### src/rtl/ft245_target.sv
// rtl/ft245_target.sv - FT245-style asynchronous FIFO device end with AXI-Stream byte ports
module ft245_target #(
    parameter int FIFO_DEPTH      = 16,
    parameter int RXF_HOLD_CYCLES = 2,
    parameter int TXE_HOLD_CYCLES = 2
) (
    input  logic       clk,
    input  logic       rst_n,
    input  logic [7:0] ft245_d_in,
    output logic [7:0] ft245_d_out,
    output logic       ft245_d_oe,
    input  logic       ft245_rd_n,
    input  logic       ft245_wr_n,
    output logic       ft245_rxf_n,
    output logic       ft245_txe_n,
    input  logic [7:0] input_axis_tdata,
    input  logic       input_axis_tvalid,
    output logic       input_axis_tready,
    output logic [7:0] output_axis_tdata,
    output logic       output_axis_tvalid,
    input  logic       output_axis_tready,
    output logic       protocol_err
);

    localparam int AW = $clog2(FIFO_DEPTH);
    localparam int CW = AW + 1;
    localparam int HW = 8;
    localparam logic [CW-1:0] DEPTH_C = CW'(FIFO_DEPTH);

    typedef enum logic [1:0] {R_IDLE, R_ACTIVE, R_HOLD} rstate_t;
    typedef enum logic [1:0] {W_IDLE, W_ACTIVE, W_HOLD} wstate_t;

    // Strobe/data synchronizers plus edge-history flops
    logic       rd_sync1_q, rd_sync2_q, rd_hist_q;
    logic       wr_sync1_q, wr_sync2_q, wr_hist_q;
    logic [7:0] din_sync1_q, din_sync2_q;

    // RX FIFO (toward host)
    logic [7:0]    rx_mem [FIFO_DEPTH];
    logic [AW-1:0] rx_wptr_q, rx_rptr_q;
    logic [CW-1:0] rx_count_q, rx_count_d;
    logic          rx_tready_q;
    logic          rx_push, rx_pop, rx_empty;

    // TX FIFO (from host)
    logic [7:0]    tx_mem [FIFO_DEPTH];
    logic [AW-1:0] tx_wptr_q, tx_rptr_q;
    logic [CW-1:0] tx_count_q, tx_count_d;
    logic          tx_push, tx_pop, tx_full;

    // FSM state
    rstate_t       rstate_q, rstate_d;
    wstate_t       wstate_q, wstate_d;
    logic [HW-1:0] rhold_q, rhold_d;
    logic [HW-1:0] whold_q, whold_d;
    logic [7:0]    d_out_q, d_out_d;
    logic          d_oe_q, d_oe_d;
    logic          rd_got_q, rd_got_d;
    logic          rxf_n_q, txe_n_q;
    logic          err_q;
    logic          rd_err, wr_err, both_err;

    logic rd_fall, rd_rise, wr_fall, wr_rise;

    assign rd_fall  = rd_hist_q & ~rd_sync2_q;
    assign rd_rise  = ~rd_hist_q & rd_sync2_q;
    assign wr_fall  = wr_hist_q & ~wr_sync2_q;
    assign wr_rise  = ~wr_hist_q & wr_sync2_q;
    // Flag only the first cycle of an overlap so a long overlap gives one pulse
    assign both_err = (~rd_sync2_q & ~wr_sync2_q) & ~(~rd_hist_q & ~wr_hist_q);

    assign rx_empty = (rx_count_q == '0);
    assign tx_full  = (tx_count_q == DEPTH_C);
    assign rx_push  = input_axis_tvalid & rx_tready_q;
    assign tx_pop   = output_axis_tvalid & output_axis_tready;
    assign rx_count_d = rx_count_q + CW'(rx_push) - CW'(rx_pop);
    assign tx_count_d = tx_count_q + CW'(tx_push) - CW'(tx_pop);

    assign ft245_d_out        = d_out_q;
    assign ft245_d_oe         = d_oe_q;
    assign ft245_rxf_n        = rxf_n_q;
    assign ft245_txe_n        = txe_n_q;
    assign input_axis_tready  = rx_tready_q;
    assign output_axis_tvalid = (tx_count_q != '0);
    assign output_axis_tdata  = tx_mem[tx_rptr_q];
    assign protocol_err       = err_q;

    // Two-flop synchronizers; data follows the write strobe depth
    always_ff @(posedge clk or negedge rst_n) begin
        if (!rst_n) begin
            rd_sync1_q  <= 1'b1;
            rd_sync2_q  <= 1'b1;
            rd_hist_q   <= 1'b1;
            wr_sync1_q  <= 1'b1;
            wr_sync2_q  <= 1'b1;
            wr_hist_q   <= 1'b1;
            din_sync1_q <= 8'h00;
            din_sync2_q <= 8'h00;
        end else begin
            rd_sync1_q  <= ft245_rd_n;
            rd_sync2_q  <= rd_sync1_q;
            rd_hist_q   <= rd_sync2_q;
            wr_sync1_q  <= ft245_wr_n;
            wr_sync2_q  <= wr_sync1_q;
            wr_hist_q   <= wr_sync2_q;
            din_sync1_q <= ft245_d_in;
            din_sync2_q <= din_sync1_q;
        end
    end

    // FIFO storage; contents need no reset since counts gate every read
    always_ff @(posedge clk) begin
        if (rx_push) rx_mem[rx_wptr_q] <= input_axis_tdata;
        if (tx_push) tx_mem[tx_wptr_q] <= din_sync2_q;
    end

    // Read FSM next-state: present head on rd fall, pop on rd rise, then hold off
    always_comb begin
        rstate_d = rstate_q;
        rhold_d  = rhold_q;
        d_out_d  = d_out_q;
        d_oe_d   = d_oe_q;
        rd_got_d = rd_got_q;
        rx_pop   = 1'b0;
        rd_err   = 1'b0;
        case (rstate_q)
            R_IDLE: begin
                if (rd_fall) begin
                    d_out_d  = rx_empty ? 8'h00 : rx_mem[rx_rptr_q];
                    d_oe_d   = 1'b1;
                    rd_got_d = ~rx_empty;
                    rd_err   = rx_empty;
                    rstate_d = R_ACTIVE;
                end
            end
            R_ACTIVE: begin
                if (rd_rise) begin
                    // Pop only the byte actually shown to the host
                    rx_pop   = rd_got_q;
                    rd_got_d = 1'b0;
                    d_oe_d   = 1'b0;
                    rhold_d  = HW'(RXF_HOLD_CYCLES);
                    rstate_d = R_HOLD;
                end
            end
            R_HOLD: begin
                if (rd_fall | rd_rise) rd_err = 1'b1;
                if (rhold_q <= HW'(1)) begin
                    rhold_d  = '0;
                    rstate_d = R_IDLE;
                end else begin
                    rhold_d = rhold_q - HW'(1);
                end
            end
            default: rstate_d = R_IDLE;
        endcase
    end

    // Write FSM next-state: capture on wr fall, hold off after wr rise
    always_comb begin
        wstate_d = wstate_q;
        whold_d  = whold_q;
        tx_push  = 1'b0;
        wr_err   = 1'b0;
        case (wstate_q)
            W_IDLE: begin
                if (wr_fall) begin
                    tx_push  = ~tx_full;
                    wr_err   = tx_full;
                    wstate_d = W_ACTIVE;
                end
            end
            W_ACTIVE: begin
                if (wr_rise) begin
                    whold_d  = HW'(TXE_HOLD_CYCLES);
                    wstate_d = W_HOLD;
                end
            end
            W_HOLD: begin
                if (wr_fall | wr_rise) wr_err = 1'b1;
                if (whold_q <= HW'(1)) begin
                    whold_d  = '0;
                    wstate_d = W_IDLE;
                end else begin
                    whold_d = whold_q - HW'(1);
                end
            end
            default: wstate_d = W_IDLE;
        endcase
    end

    // State, pointers, counts and registered flow-control outputs
    always_ff @(posedge clk or negedge rst_n) begin
        if (!rst_n) begin
            rstate_q    <= R_IDLE;
            wstate_q    <= W_IDLE;
            rhold_q     <= '0;
            whold_q     <= '0;
            d_out_q     <= 8'h00;
            d_oe_q      <= 1'b0;
            rd_got_q    <= 1'b0;
            rx_wptr_q   <= '0;
            rx_rptr_q   <= '0;
            rx_count_q  <= '0;
            tx_wptr_q   <= '0;
            tx_rptr_q   <= '0;
            tx_count_q  <= '0;
            rx_tready_q <= 1'b0;
            rxf_n_q     <= 1'b1;
            txe_n_q     <= 1'b1;
            err_q       <= 1'b0;
        end else begin
            rstate_q    <= rstate_d;
            wstate_q    <= wstate_d;
            rhold_q     <= rhold_d;
            whold_q     <= whold_d;
            d_out_q     <= d_out_d;
            d_oe_q      <= d_oe_d;
            rd_got_q    <= rd_got_d;
            if (rx_push) rx_wptr_q <= rx_wptr_q + AW'(1);
            if (rx_pop)  rx_rptr_q <= rx_rptr_q + AW'(1);
            if (tx_push) tx_wptr_q <= tx_wptr_q + AW'(1);
            if (tx_pop)  tx_rptr_q <= tx_rptr_q + AW'(1);
            rx_count_q  <= rx_count_d;
            tx_count_q  <= tx_count_d;
            rx_tready_q <= (rx_count_d < DEPTH_C);
            rxf_n_q     <= !((rx_count_d != '0) && (rstate_d == R_IDLE) && (rhold_d == '0));
            txe_n_q     <= !((tx_count_d < DEPTH_C) && (wstate_d == W_IDLE) && (whold_d == '0));
            err_q       <= rd_err | wr_err | both_err;
        end
    end

endmodule

### config.mk
export PLATFORM = ihp-sg13g2
export DESIGN_NAME = ft245_target
export DESIGN_NICKNAME = d
export VERILOG_FILES = /design/src/rtl/ft245_target.sv
export SDC_FILE = /design/constraint.sdc
export NUM_CORES = 1
export LEC_CHECK = 0
export ABC_AREA = 0
export BUFFER_PORTS_ARGS = -buffer_cell sg13g2_buf_2
export CAP_MARGIN = 25
export CORE_ASPECT_RATIO = 0.5
export CORE_MARGIN = 17
export CORE_UTILIZATION = 61
export DETAILED_ROUTE_END_ITERATION = 12
export GPL_ROUTABILITY_DRIVEN = 1
export PLACE_DENSITY = 0.82
export SLEW_MARGIN = 20
export SYNTH_ARGS = -nofsm -noshare
export SYNTH_HDL_FRONTEND = slang
export SYNTH_SLANG_ARGS = --single-unit
### constraint.sdc
create_clock -name clk -period 1.4 [get_ports clk]
set_input_delay 0.21 -clock clk [delete_from_list [all_inputs] [get_ports clk]]
set_output_delay 0.21 -clock clk [all_outputs]
set_load 0.01 [all_outputs]
### Word level (Yosys, flattened, before mapping)

Memories as Yosys holds them, arrays and structs flattened.
Cells that the tools add are included.
Widths: inputs -> output; s select.

| word-level totals | value |
|---|---|
| register bits after elaboration | 82 |
| bits in latches | 0 |
| RAM bits | 256 |
| ROM bits | 0 |
| input port bits | 22 |
| output and inout bits | 22 |
| word-level logic and storage cells | 120 |
| memories kept | 2 |

Memory list:

| name | depth | width | read ports | clocked after memory_dff | write ports | line | RTL |
|---|---|---|---|---|---|---|---|
| rx_mem | 16 | 8 | 1 | 0 | 1 | 39 | `logic [7:0] rx_mem [FIFO_DEPTH];` |
| tx_mem | 16 | 8 | 1 | 0 | 1 | 46 | `logic [7:0] tx_mem [FIFO_DEPTH];` |

| operators by class | value |
|---|---|
| add/subtract/negate cells | 10 |
| $mul | 0 |
| divide/modulo/power cells | 0 |
| order comparisons | 4 |
| equal/unequal tests | 7 |
| shift operators | 0 |
| muxes and demuxes | 34 |
| bitwise logic cells | 20 |
| reductions and logical operators | 18 |

Operators by type and width:

| cell | number |
|---|---|
| $mux 8 | 5 |
| $pmux 8 s2 | 2 |
| $add 4x1->4 const B | 4 |
| $le 8x1->1 const B | 2 |
| $logic_not 8->1 | 2 |
| $sub 8x1->8 const B | 2 |
| $mux 1 | 15 |
| $mux 2 | 6 |
| $pmux 2 s3 | 2 |
| $add 5x1->5 | 2 |
| $lt 5x5->1 const B | 2 |
| $reduce_bool 5->1 | 2 |
| $sub 5x1->5 | 2 |
| $and 1x1->1 | 9 |
| $logic_not 2->1 | 4 |
| $pmux 1 s2 | 4 |
| $not 1->1 | 7 |
| $eq 5x5->1 const B | 1 |
| $logic_not 5->1 | 1 |
| $eq 2x1->1 const B | 2 |
| $eq 2x2->1 const B | 2 |
| $logic_and 1x1->1 | 4 |
| $ne 2x2->1 const B | 2 |
| $or 1x1->1 | 4 |
| other kinds (4) | 5 |

### Depth between registers and ports, before layout

Gate-level depths: netlist of the first run.

| logic depth | value |
|---|---|
| word-level depth | 10 |
| gate-level depth with buffers | 8 |
| depth with buffers taken out | 5 |

### Worst setup path after synthesis of the first run

OpenSTA, ideal clock, no wires.

| timing path | value |
|---|---|
| kind | register to output |
| from | register tx_rptr_q[0] |
| to | output output_axis_tdata[0] |
| data arrival time | 1.065 ns |
| required time | 1.190 ns |
| slack | 0.125 ns |
| stages on the path, launching flop included | 5 |
| cell sequence | dfrbpq_1 > buf_1 > buf_2 > mux4_1 > mux4_1 |

| between the ends | value |
|---|---|
| longest elaborated chain between the ends | 1 |

RTL lines:

| what | line | RTL |
|---|---|---|
| start, declared | 47 | `logic [AW-1:0] tx_wptr_q, tx_rptr_q;` |
| start signal, assigned | 223 | `if (tx_pop) tx_rptr_q <= tx_rptr_q + AW'(1);` |
| $mem_v2 16x8 | -- |  |
| end, declared | 19 | `output logic [7:0] output_axis_tdata,` |

No other way between the ends.

### Worst setup path after layout of the first run

| timing path | value |
|---|---|
| from | register tx_rptr_q[0] |
| to | output output_axis_tdata[6] |

The elaborated chain is that of the path after synthesis.

==> results of run 1 <==
registers in the layout, indices dropped and copies added (netlist names), 4 cells and up:
signal / flops
tx_count_q: 5
rx_rptr_q: 4
tx_mem: 128
whold_q: 8
ft245_d_out: 8
tx_wptr_q: 4
din_sync2_q: 8
din_sync1_q: 8
rx_wptr_q: 4
rx_count_q: 5
tx_rptr_q: 4
rhold_q: 8
rx_mem: 128
layer usage:
layer,vias to the layer above,routed length (um),part of all wire [%],global-route usage [%]
Metal5,-,14,0.030,0
Metal4,4,1110,2.4,0.0762
Metal3,201,19600,43,15.2
Metal2,4300,25400,55,24.5
Metal1,4705,-,-,-
worst max-delay path, cell delays in order (launching register included):
cell and delay, ns:
dfrbpq_2 0.21, buf_16 0.10, buf_16 0.09, mux4_1 0.25, mux4_1 0.22, buf_2 0.10
area by class of cell:
class	instances	share of cell area [%]
multi-input cells	595	30.7
flip-flops and latches	338	49.4
clock buffers	58	7.84
inverters	19	0.308
repair buffers	195	6.22
tie cells	256	5.54
cell families (layout without fill, tap and decap cells):
group	after synthesis	count (layout)	synth area share, %
AND/OR/NAND/NOR	172	172	5.69
AO/OA/AOI/OAI	60	60	2.21
buffers and inverters	134	272	3.97
XOR/XNOR	25	25	1.30
multiplexers	338	338	27.6
flip-flops	338	338	59.2
other	1	256	0.0259
per-stage QoR:
step,instances,hold slack [ns],cell area (um^2),util [%]
6_report,1461,0.0504,33500,75.3
2_1_floorplan,1323,0.184,29800,-
3_5_place_dp,1377,0.184,30400,68.1
3_3_place_gp,1377,0.184,30400,68.1
5_1_grt,1461,0.0229,33500,75.3
4_1_cts,1449,0.000373,33300,74.8
cells in the mapped netlist, types with 5 or more instances:
| library cell | n | area, um^2 |
|---|---|---|
| dfrbpq_1 | 338 | 16600 |
| mux2_1 | 258 | 4680 |
| buf_1 | 81 | 588 |
| mux4_1 | 80 | 3050 |
| nand2_1 | 31 | 225 |
| nor2_1 | 27 | 196 |
| nand3_1 | 24 | 218 |
| o21ai_1 | 21 | 191 |
| xnor2_1 | 21 | 305 |
| inv_1 | 19 | 103 |
| nor2b_1 | 19 | 172 |
| buf_4 | 18 | 261 |
| a21o_1 | 17 | 216 |
| a21oi_1 | 15 | 136 |
| buf_2 | 15 | 136 |
| nor3_1 | 12 | 109 |
| nand2b_1 | 11 | 99.8 |
| nor4_1 | 11 | 120 |
| a22oi_1 | 7 | 75.9 |
| nand4_1 | 7 | 76.2 |
| or3_1 | 6 | 76.2 |
| or2_1 | 5 | 45.4 |
cells in the final DEF (no fill, tap or decap), types with 5 or more instances in the layout:
cell type / netlist / routed
dfrbpq_1: 338 / 335
mux2_1: 258 / 258
tiehi: 1 / 256
buf_1: 81 / 88
mux4_1: 80 / 80
buf_2: 15 / 70
buf_16: 0 / 63
nand2_1: 31 / 31
nor2_1: 27 / 27
nand3_1: 24 / 24
o21ai_1: 21 / 21
xnor2_1: 21 / 21
inv_1: 19 / 19
nor2b_1: 19 / 19
a21o_1: 17 / 17
a21oi_1: 15 / 15
nor3_1: 12 / 12
buf_4: 18 / 12
buf_8: 1 / 12
nand2b_1: 11 / 11
nor4_1: 11 / 11
dlygate4sd3_1: 0 / 8
a22oi_1: 7 / 7
nand4_1: 7 / 7
or3_1: 6 / 6
or2_1: 5 / 5
final timing paths:
kind	to	slack, ns	cells after the start
max in group asynchronous	tx_count_q[3]	0.74	3
min in group asynchronous	rhold_q[4]	0.29	2
min reg2reg	din_sync2_q[5]	0.19	0
min	wr_sync1_q	0.05	2
max	output_axis_tdata[6]	-0.05	5
max reg2reg	tx_mem[12][5]	0.03	8
where the power goes:
| part | total (mW) | switching (mW) | internal (mW) |
|---|---|---|---|
| combinational | 8.33 | 2.95 | 5.38 |
| sequential | 19.5 | 1.49 | 18.0 |
| clock | 8.90 | 2.88 | 6.02 |
repair_timing:
| item | CTS | global route |
|---|---|---|
| pin swaps | 1 | 5 |
| hold buffers | 5 | 3 |
| gates resized for setup | 15 | 10 |
| setup buffers | 9 | 9 |
| setup endpoints to repair | 55 | 49 |
| hold endpoints to repair | 5 | 3 |
==> out/summary.txt, run 1 <==
DRT Pass-1 Iters - 7
via count - 9210
Leakage - 981 nW
port buffer count - 43
DIE HEIGHT - 185 um
gpl congestion - 0.447
CP Max Fanout - 8
max-cap violations - 0
Total Power - 36.7 mW
Gate Count Post-Synth - 1068
final setup vio count - 8
worst setup margin - -0.0543 ns
root buf cell - buf_16
Critical Path Source Type - register
grt ovf - 0
Num CTS Buffers - 52
Ports - 44
Total GRT Usage - 9.71%
Hold Fails Final Rpt - 0
Critical Path End Type - output pin
CP arrival - 1.24 ns
number of global-route vias before repair - 10000
CTS HTree Levels - 3
initial cell density of the core - 62.8%
Layout area overhead - 19.9%
Clock transition at path regs - 0.02 ns
Die X-Extent - 337 um
hpwl dp - 32.7 mm
routed wire length - 46.1 mm
largest net degree at the start of global routing - 9
antenna violations before repair - 0
# diodes - 0
hold_sp - ft245_wr_n
Clock Latency Late Sink - 0.28 ns
# clock sinks - 338
area of the multi-input gates - 0.0103 mm^2
Row Count - 39
Tightest Pin Transition - 0.351 ns
DRC Markers - 0
fmax - 688 MHz
Yosys reg bits - 338
Slew Limit Headroom - 86.0%
Tmin final - 1.45 ns
status - finished, violations left
post-synth cell types - 34
fillcell total - 1565
share of layout cells above drive strength 1 - 11.4%
unrepaired setup endpoints after global routing - true
setup_tns - -0.185 ns
Crit. Startpoint - tx_rptr_q[0]
CTS tree - built
Vias/cell - 6.30
min-delay worst type - in2reg
main flop type after synthesis - dfrbpq_1
Layout Nets - 1479
pwr/cell area - 1090 mW/mm^2
die area - 0.0625 mm^2
Routed Antenna Nets - 0
Max Clock Skew - 0.00775 ns
Seq/Total Area, Yosys - 59.2%
n_taps - 0
first-pass GRT wire length - 71.9 mm
worst vdd ir - 0.0229 V
yosys warns - 1
Initial DRC Count - 492
reg2reg start - tx_count_q[2]
Slew Viols, Final - 0
CTS Buffer Depth - 3
Core ar. - 0.0446 mm^2
failing checks - setup timing
pre-CTS WS - -0.0415 ns
Tcrit/Tclk final - 104%
CP Data Required Time - 1.19 ns
Post-Synthesis Cell Area - 0.0280 mm^2
max-fanout violation count - 0
Crit Path Category - reg2out
Syn Area/Cell - 26.2 um^2
Seq. cell area - 0.0166 mm^2
post-DR wirelength/cell - 31.6 um
Note: power is estimated with default switching activity, not from simulation.
==> run 2, diff against run 1 <==
Settings changed: ABC_AREA 0 to 1.
==> out/summary.txt, run 2 <==
Crit Path Category - reg2out
# diodes - 0 (unchanged)
Util after Layout - 79.6% (+4.3 points)
CTS HTree Levels - 3 (unchanged)
WL Metal4 - 5.14 mm (+360%)
DRC Markers - 0 (unchanged)
via count - 14000 (+52%)
Vias/cell - 6.29 (-0.16%)
Die X-Extent - 337 um (about the same)
min-delay worst type - in2reg
DRT Pass-1 Iters - 5 (-2)
Slew Viols, Final - 0 (unchanged)
Leakage - 867 nW (-12%)
hold_ws - 0.0468 ns (-0.00362 ns)
CP Data Required Time - 1.19 ns (about the same)
Seq/Total Area, Yosys - 59.2% (about the same)
Row Count - 39 (unchanged)
Core ar. - 0.0446 mm^2 (unchanged)
Clock Latency Late Sink - 0.28 ns (about the same)
CP arrival - 1.35 ns (+0.11 ns)
Critical Path End Type - output pin
Post-Synthesis Cell Area - 0.0280 mm^2 (about the same)
initial cell density of the core - 62.7% (about the same)
worst vdd ir - 0.0181 V (-21%)
top cells by area, synth - dfrbpq_1 (59%), o21ai_1 (9.8%), nand2_1 (8.8%), nand3_1 (3.8%), nand2b_1 (3.5%)
Routed Antenna Nets - 0 (unchanged)
biggest regs - rx_mem (128), tx_mem (128)
post-DR wirelength/cell - 27.6 um (-13%)
Hold Fails Final Rpt - 0 (unchanged)
die area - 0.0624 mm^2 (about the same)
Tmin final - 1.56 ns (+0.110 ns)
setup_tns - -2.94 ns (-2.75 ns)
Ports - 44 (unchanged)
Metal2 WL - 32.4 mm (+28%)
Layout area overhead - 26.9%
Comb pwr share - 25.7% (+3.0 points)
fmax - 639 MHz (-7.0%)
CTS tree - built
Critical Path Source Type - register
Tcrit/Tclk final - 112% (+7.8 points)
number of global-route vias before repair - 12900 (+29%)
part of the power in registers - 51.0% (-2.1 points)
Synth area leader - dfrbpq_1
switching power - 10.2 mW (+40%)
yosys warns - 1 (unchanged)
top layer reached by signal wires - Metal5
Layout Nets - 2242 (+52%)
grt ovf - 0 (unchanged)
antenna violations before repair - 0 (unchanged)
pwr/cell area - 1090 mW/mm^2 (-0.49%)
n_taps - 0 (unchanged)
Clock transition at path regs - 0.03 ns (about the same)
share of layout cells above drive strength 1 - 14.7% (+3.2 points)
largest net degree at the start of global routing - 9 (unchanged)
worst setup margin - -0.164 ns (-0.110 ns)
cell with the most instances after synthesis - nand2_1
CTS Buffer Depth - 3 (unchanged)
Seq. cell area - 0.0166 mm^2 (+0.11%)
commonest non-fill, non-tap cells in the layout - dfrbpq_1 (325), nand2_1 (324), o21ai_1 (302)
status - finished, violations left
switch share - 26.5% (+6.6 points)
Gate Count Post-Synth - 1669 (+56%)
Syn Area/Cell - 16.8 um^2 (-36%)
fillcell total - 1594 (+1.9%)
max-cap violations - 0 (unchanged)
# clock sinks - 338 (unchanged)
Num CTS Buffers - 52 (unchanged)
commonest non-fill, non-tap cell in the layout - dfrbpq_1
CP Max Fanout - 8 (unchanged)
port buffer count - 43 (unchanged)
root buf cell - buf_16
Yosys top cell area share - 59.2% (about the same)
hpwl dp - 38.5 mm (+18%)
Max Clock Skew - 0.0114 ns (+0.00369 ns)
Pint - 28.4 mW (-3.4%)
Tightest Pin Transition - 0.334 ns (-0.0165 ns)
DIE HEIGHT - 185 um (about the same)
post-synth cell types - 31 (-8.8%)
main flop type after synthesis - dfrbpq_1
Clk pwr share - 23.3% (-0.9 points)
routed length on Metal3 - 23.7 mm (+21%)
unrepaired setup endpoints after global routing - true
first-pass GRT wire length - 86.9 mm (+21%)
final setup vio count - 78 (+70)
Total Power - 38.6 mW (+5.2%)
Yosys reg bits - 338 (unchanged)
Initial DRC Count - 1322 (+170%)
failing checks - setup timing
gpl congestion - 0.449 (+0.38%)
max-fanout violation count - 0 (unchanged)
area of the multi-input gates - 0.0104 mm^2 (+0.51%)
Total GRT Usage - 11.6% (+1.9 points)
routed wire length - 61.3 mm (+33%)
pre-CTS WS - -0.0424 ns (-0.000871 ns)
most frequent cells after synthesis - nand2_1 (340), dfrbpq_1 (338), o21ai_1 (302)
Slew Limit Headroom - 86.7% (+0.66 points)
-- run 2: changes by cell type in the layout (fill, tap and decap cells not counted), moves of 26 or more --
cell      before  now
buf_1         88  168
mux4_1        80    0
nand3_1       24  118
nand2_1       31  324
inv_1         19   77
a22oi_1        7   39
nand2b_1      11  107
nand2_2        1   46
o21ai_1       21  302
mux2_1       258    1
a21oi_1       15   56
buf_8         12   38
-- run 2: critical path, cell delays in order (launching register included) --
cell and delay [ns]:
dfrbpq_2 0.22, nand2_2 0.08, inv_2 0.10, buf_8 0.12, buf_4 0.12, a22oi_1 0.09, nand3_1 0.06, nand2_1 0.06
a22oi_1 0.11, buf_2 0.11
-- run 2: power by group through the flow --
stage                     sequential, mW  clock [mW]  combinational, mW
final                               19.7        9.01               9.92
after global routing                19.9        9.37               10.8
after CTS                           19.6        8.95               8.95
after detailed placement            19.6           0               8.40
after global placement              19.5           0               8.10
after floorplan                     19.1           0               5.72
-- run 2: cell families (layout without fill, tap and decap cells) --
| logic type | count (synthesis) | count (layout) | synth area share, % |
|---|---|---|---|
| multiplexers | 1 | 1 | 0.0649 |
| AO/OA/AOI/OAI | 425 | 425 | 14.4 |
| AND/OR/NAND/NOR | 694 | 694 | 20.5 |
| other | 1 | 256 | 0.0260 |
| flip-flops | 338 | 338 | 59.2 |
| XOR/XNOR | 27 | 27 | 1.40 |
| buffers and inverters | 183 | 483 | 4.42 |
-- run 2: path summary, 6_finish.rpt --
check	from	endpoint	slack [ns]	cells after the start
max in group asynchronous	rst_n	tx_wptr_q[0]	0.72	3
min in group asynchronous	rst_n	din_sync2_q[7]	0.16	1
hold reg to reg	din_sync1_q[7]	din_sync2_q[7]	0.18	0
setup / recovery	tx_rptr_q[0]	output_axis_tdata[5]	-0.16	9
hold / removal	ft245_rd_n	rd_sync1_q	0.05	2
setup reg to reg	wr_sync2_q	tx_mem[1][5]	-0.09	9
-- run 2: repair_timing --
action                                 CTS  global route
pin swaps                               15            44
hold buffers                             8             0
setup endpoints to repair               19           158
setup buffers                           18            52
endpoints found under the hold margin    8             0
gates resized for setup                 44           124
-- run 2: metrics by stage --
stage / cell area, um^2 / cells
after floorplan: 29800 / 1924
final: 35500 / 2224
after CTS: 34500 / 2174
after global routing: 35500 / 2224
after global placement: 31400 / 2090
after detailed placement: 31400 / 2090
-- run 2: area by class of cell --
class / instances / share of cell area (%)
Multi-Input combinational cell: 1147 / 29.2
Timing Repair Buffer: 339 / 9.99
Clock buffer: 58 / 7.42
Tie cell: 256 / 5.24
Inverter: 86 / 1.41
Sequential cell: 338 / 46.7
-- run 2: routing by layer --
| metal | vias up | global-route usage, % |
|---|---|---|
| Metal5 | - | 0 |
| Metal4 | 10 | 0.423 |
| Metal3 | 762 | 17.0 |
| Metal2 | 6512 | 30.6 |
| Metal1 | 6714 | - |
==> run 3, diff against run 2 <==
==> constraint.sdc (replaced) <==
create_clock -name clk -period 1.4 [get_ports clk]
set_input_delay 0.42 -clock clk [delete_from_list [all_inputs] [get_ports clk]]
set_output_delay 0.42 -clock clk [all_outputs]
set_load 0.01 [all_outputs]
==> out/summary.txt, run 3 (same netlist as run 2, synthesis figures left out) <==
status - finished, violations left
failing checks - setup timing
root buf cell - buf_16
critical-path cell list - nor2_2, buf_8, buf_2, buf_8, a22oi_1, a21oi_2, nor3_1, nor2_1, buf_2
first-pass GRT wire length - 85.3 mm (-1.8%)
switch share - 25.7% (-0.82 points)
Max Clock Skew - 0.00542 ns (-0.00602 ns)
Hold EP - din_sync2_q[7]
fin cells - 2244 (+0.90%)
Total GRT Usage - 11.4% (-0.24 points)
Crit Path Category - reg2out
Util after Layout - 80.1% (+0.57 points)
Tcrit/Tclk final - 121% (+9.6 points)
DIE HEIGHT - 185 um (unchanged)
switching power - 9.86 mW (-3.8%)
final setup vio count - 13 (-83%)
Ports - 44 (unchanged)
Row Count - 39 (unchanged)
Slew Limit Headroom - 87.2% (+0.58 points)
Layout Nets - 2262 (+0.89%)
Leakage - 851 nW (-1.8%)
area post-placement - 0.0321 mm^2 (+2.1%)
post-DR wirelength/cell - 25.8 um (-6.4%)
fmax - 589 MHz (-7.9%)
Top delay family on crit path - buffers and inverters
cell depth of the worst flop-to-flop path - 15 (+6)
part of the power in registers - 51.3% (+0.3 points)
Tightest Pin Transition - 0.320 ns (-0.0145 ns)
commonest non-fill, non-tap cell in the layout - dfrbpq_1
unrepaired setup endpoints after global routing - true
R2R Setup Slk - -0.04 ns (+0.05 ns)
Initial DRC Count - 1059 (-20%)
post-route cell area - 0.0357 mm^2 (+0.72%)
hold_sp - din_sync1_q[7]
delay of the slowest critical-path stage - 0.23 ns (about the same)
area of the multi-input gates - 0.0103 mm^2 (-0.30%)
min-delay worst type - reg2reg
Tmin final - 1.70 ns (+0.135 ns)
# diodes - 0 (unchanged)
CTS tree - built
Total Power - 38.4 mW (-0.71%)
Vias/cell - 6.07 (-3.5%)
number of global-route vias before repair - 12700 (-1.8%)
CTS HTree Levels - 3 (unchanged)
initial cell density of the core - 62.7% (unchanged)
CP Data Required Time - 0.98 ns (-0.21 ns)
max-cap violations - 0 (unchanged)
via count - 13600 (-2.7%)
Clk pwr share - 23.4% (about the same)
CP Max Fanout - 8 (unchanged)
Seq. cell area - 0.0166 mm^2 (about the same)
Pint - 28.5 mW (+0.40%)
n_taps - 0 (unchanged)
die area - 0.0624 mm^2 (unchanged)
share of layout cells above drive strength 1 - 15.0% (+0.36 points)
hpwl dp - 38.7 mm (+0.47%)
antenna violations before repair - 0 (unchanged)
fillcell total - 1601 (+0.44%)
Routed Antenna Nets - 0 (unchanged)
Slew Viols, Final - 0 (unchanged)
routed length on Metal3 - 23.8 mm (+0.63%)
WL Metal4 - 3.35 mm (-35%)
gpl congestion - 0.449 (about the same)
Critical Path Source Type - register
CP arrival - 1.28 ns (-0.07 ns)
Crit Reg-Reg Endpoint - ft245_txe_n
Layout area overhead - 27.8%
Metal2 WL - 30.7 mm (-5.3%)
slowest CP cell - dfrbpq_2
grt ovf - 0 (unchanged)
Critical Path End Type - output pin
pwr/cell area - 1070 mW/mm^2 (-1.4%)
Num CTS Buffers - 52 (unchanged)
Worst Hold Depth - 0 (-2)
reg2reg start - tx_count_q[3]
# clock sinks - 338 (unchanged)
Hold Fails Final Rpt - 0 (unchanged)
worst setup margin - -0.299 ns (-0.135 ns)
worst vdd ir - 0.0219 V (+21%)
CTS Buffer Depth - 3 (unchanged)
Buffers & Inverters on Critical Path - 4 (unchanged)
hold_ws - 0.189 ns (+0.142 ns)
Clock transition at path regs - 0.03 ns (about the same)
Clock Latency Late Sink - 0.28 ns (about the same)
Comb pwr share - 25.4% (-0.3 points)
biggest regs - rx_mem (128), tx_mem (128)
DRC Markers - 0 (unchanged)
port buffer count - 43 (unchanged)
Placed Cells - 2128 (+1.8%)
DRT Pass-1 Iters - 5 (unchanged)
Die X-Extent - 337 um (unchanged)
routed wire length - 57.9 mm (-5.5%)
Core ar. - 0.0446 mm^2 (unchanged)
largest net degree at the start of global routing - 9 (unchanged)
commonest non-fill, non-tap cells in the layout - dfrbpq_1 (329), nand2_1 (324), o21ai_1 (302)
max-fanout violation count - 0 (unchanged)
[run 3: changes by cell type in the layout (fill, tap and decap cells not counted), moves of 5 or more]
cell / previous run / this run
buf_2: 95 / 100
buf_4: 30 / 50
buf_8: 38 / 33
dlygate4sd3_1: 8 / 0
[run 3: cell type report]
| type | instances | area share [%] |
|---|---|---|
| Tie cell | 256 | 5.20 |
| Multi-Input combinational cell | 1147 | 28.9 |
| Clock buffer | 58 | 7.36 |
| Timing Repair Buffer | 359 | 10.8 |
| Inverter | 86 | 1.38 |
| Sequential cell | 338 | 46.4 |
[run 3: power by group through the flow]
stage	clock [mW]	combinational (mW)	sequential, mW
after CTS	8.97	8.98	19.6
final	8.96	9.73	19.7
after floorplan	0	5.72	19.1
after global placement	0	8.35	19.6
after detailed placement	0	8.62	19.6
after global routing	9.31	10.7	19.9
[run 3: per-stage QoR]
stage	setup TNS, ns	worst slack [ns]
global placement	-0.123	-0.0227
CTS	-2.38	-0.318
global route	-4.82	-0.410
floorplan	0	0.0480
finish	-2.38	-0.299
detailed placement	-0.564	-0.0832
[run 3: worst register-to-register path: stages (launching register included)]
cell and delay [ns]:
dfrbpq_2 0.20, nor3_2 0.15, nand3_1 0.16, nand2_2 0.12, buf_1 0.09, buf_2 0.07, nand2_2 0.06, nand2_2 0.05
nand2_2 0.07, nand2_2 0.06, nand2_2 0.06, nand2_2 0.04, nand2_1 0.05, nand2_1 0.05, nand2_2 0.05, nor2b_1 0.05
[run 3: what timing repair did]
item,CTS,global route
setup buffers,7,51
endpoints found under the setup margin,34,113
cloned,0,0
gates resized for setup,26,78
pin swaps,11,44
hold buffers,0,0
[run 3: routing by layer]
metal,vias to the layer above,track usage [%],share of wire [%]
Metal5,-,0,0.090
Metal4,10,0.0554,5.8
Metal3,546,17.4,41
Metal2,6311,29.3,53
Metal1,6756,-,-
[run 3: worst max-delay path by stage]
stage                           start  slack [ns]  cells after the start                    to
floorplan                tx_rptr_q[0]        0.05                      7  output_axis_tdata[6]
global placement         tx_rptr_q[0]       -0.02                      9  output_axis_tdata[1]
detailed placement  input_axis_tvalid       -0.08                     10           ft245_rxf_n
CTS                      tx_rptr_q[0]       -0.32                      9  output_axis_tdata[1]
global route             tx_rptr_q[0]       -0.41                      9  output_axis_tdata[2]
finish                   tx_rptr_q[0]       -0.30                      9  output_axis_tdata[1]
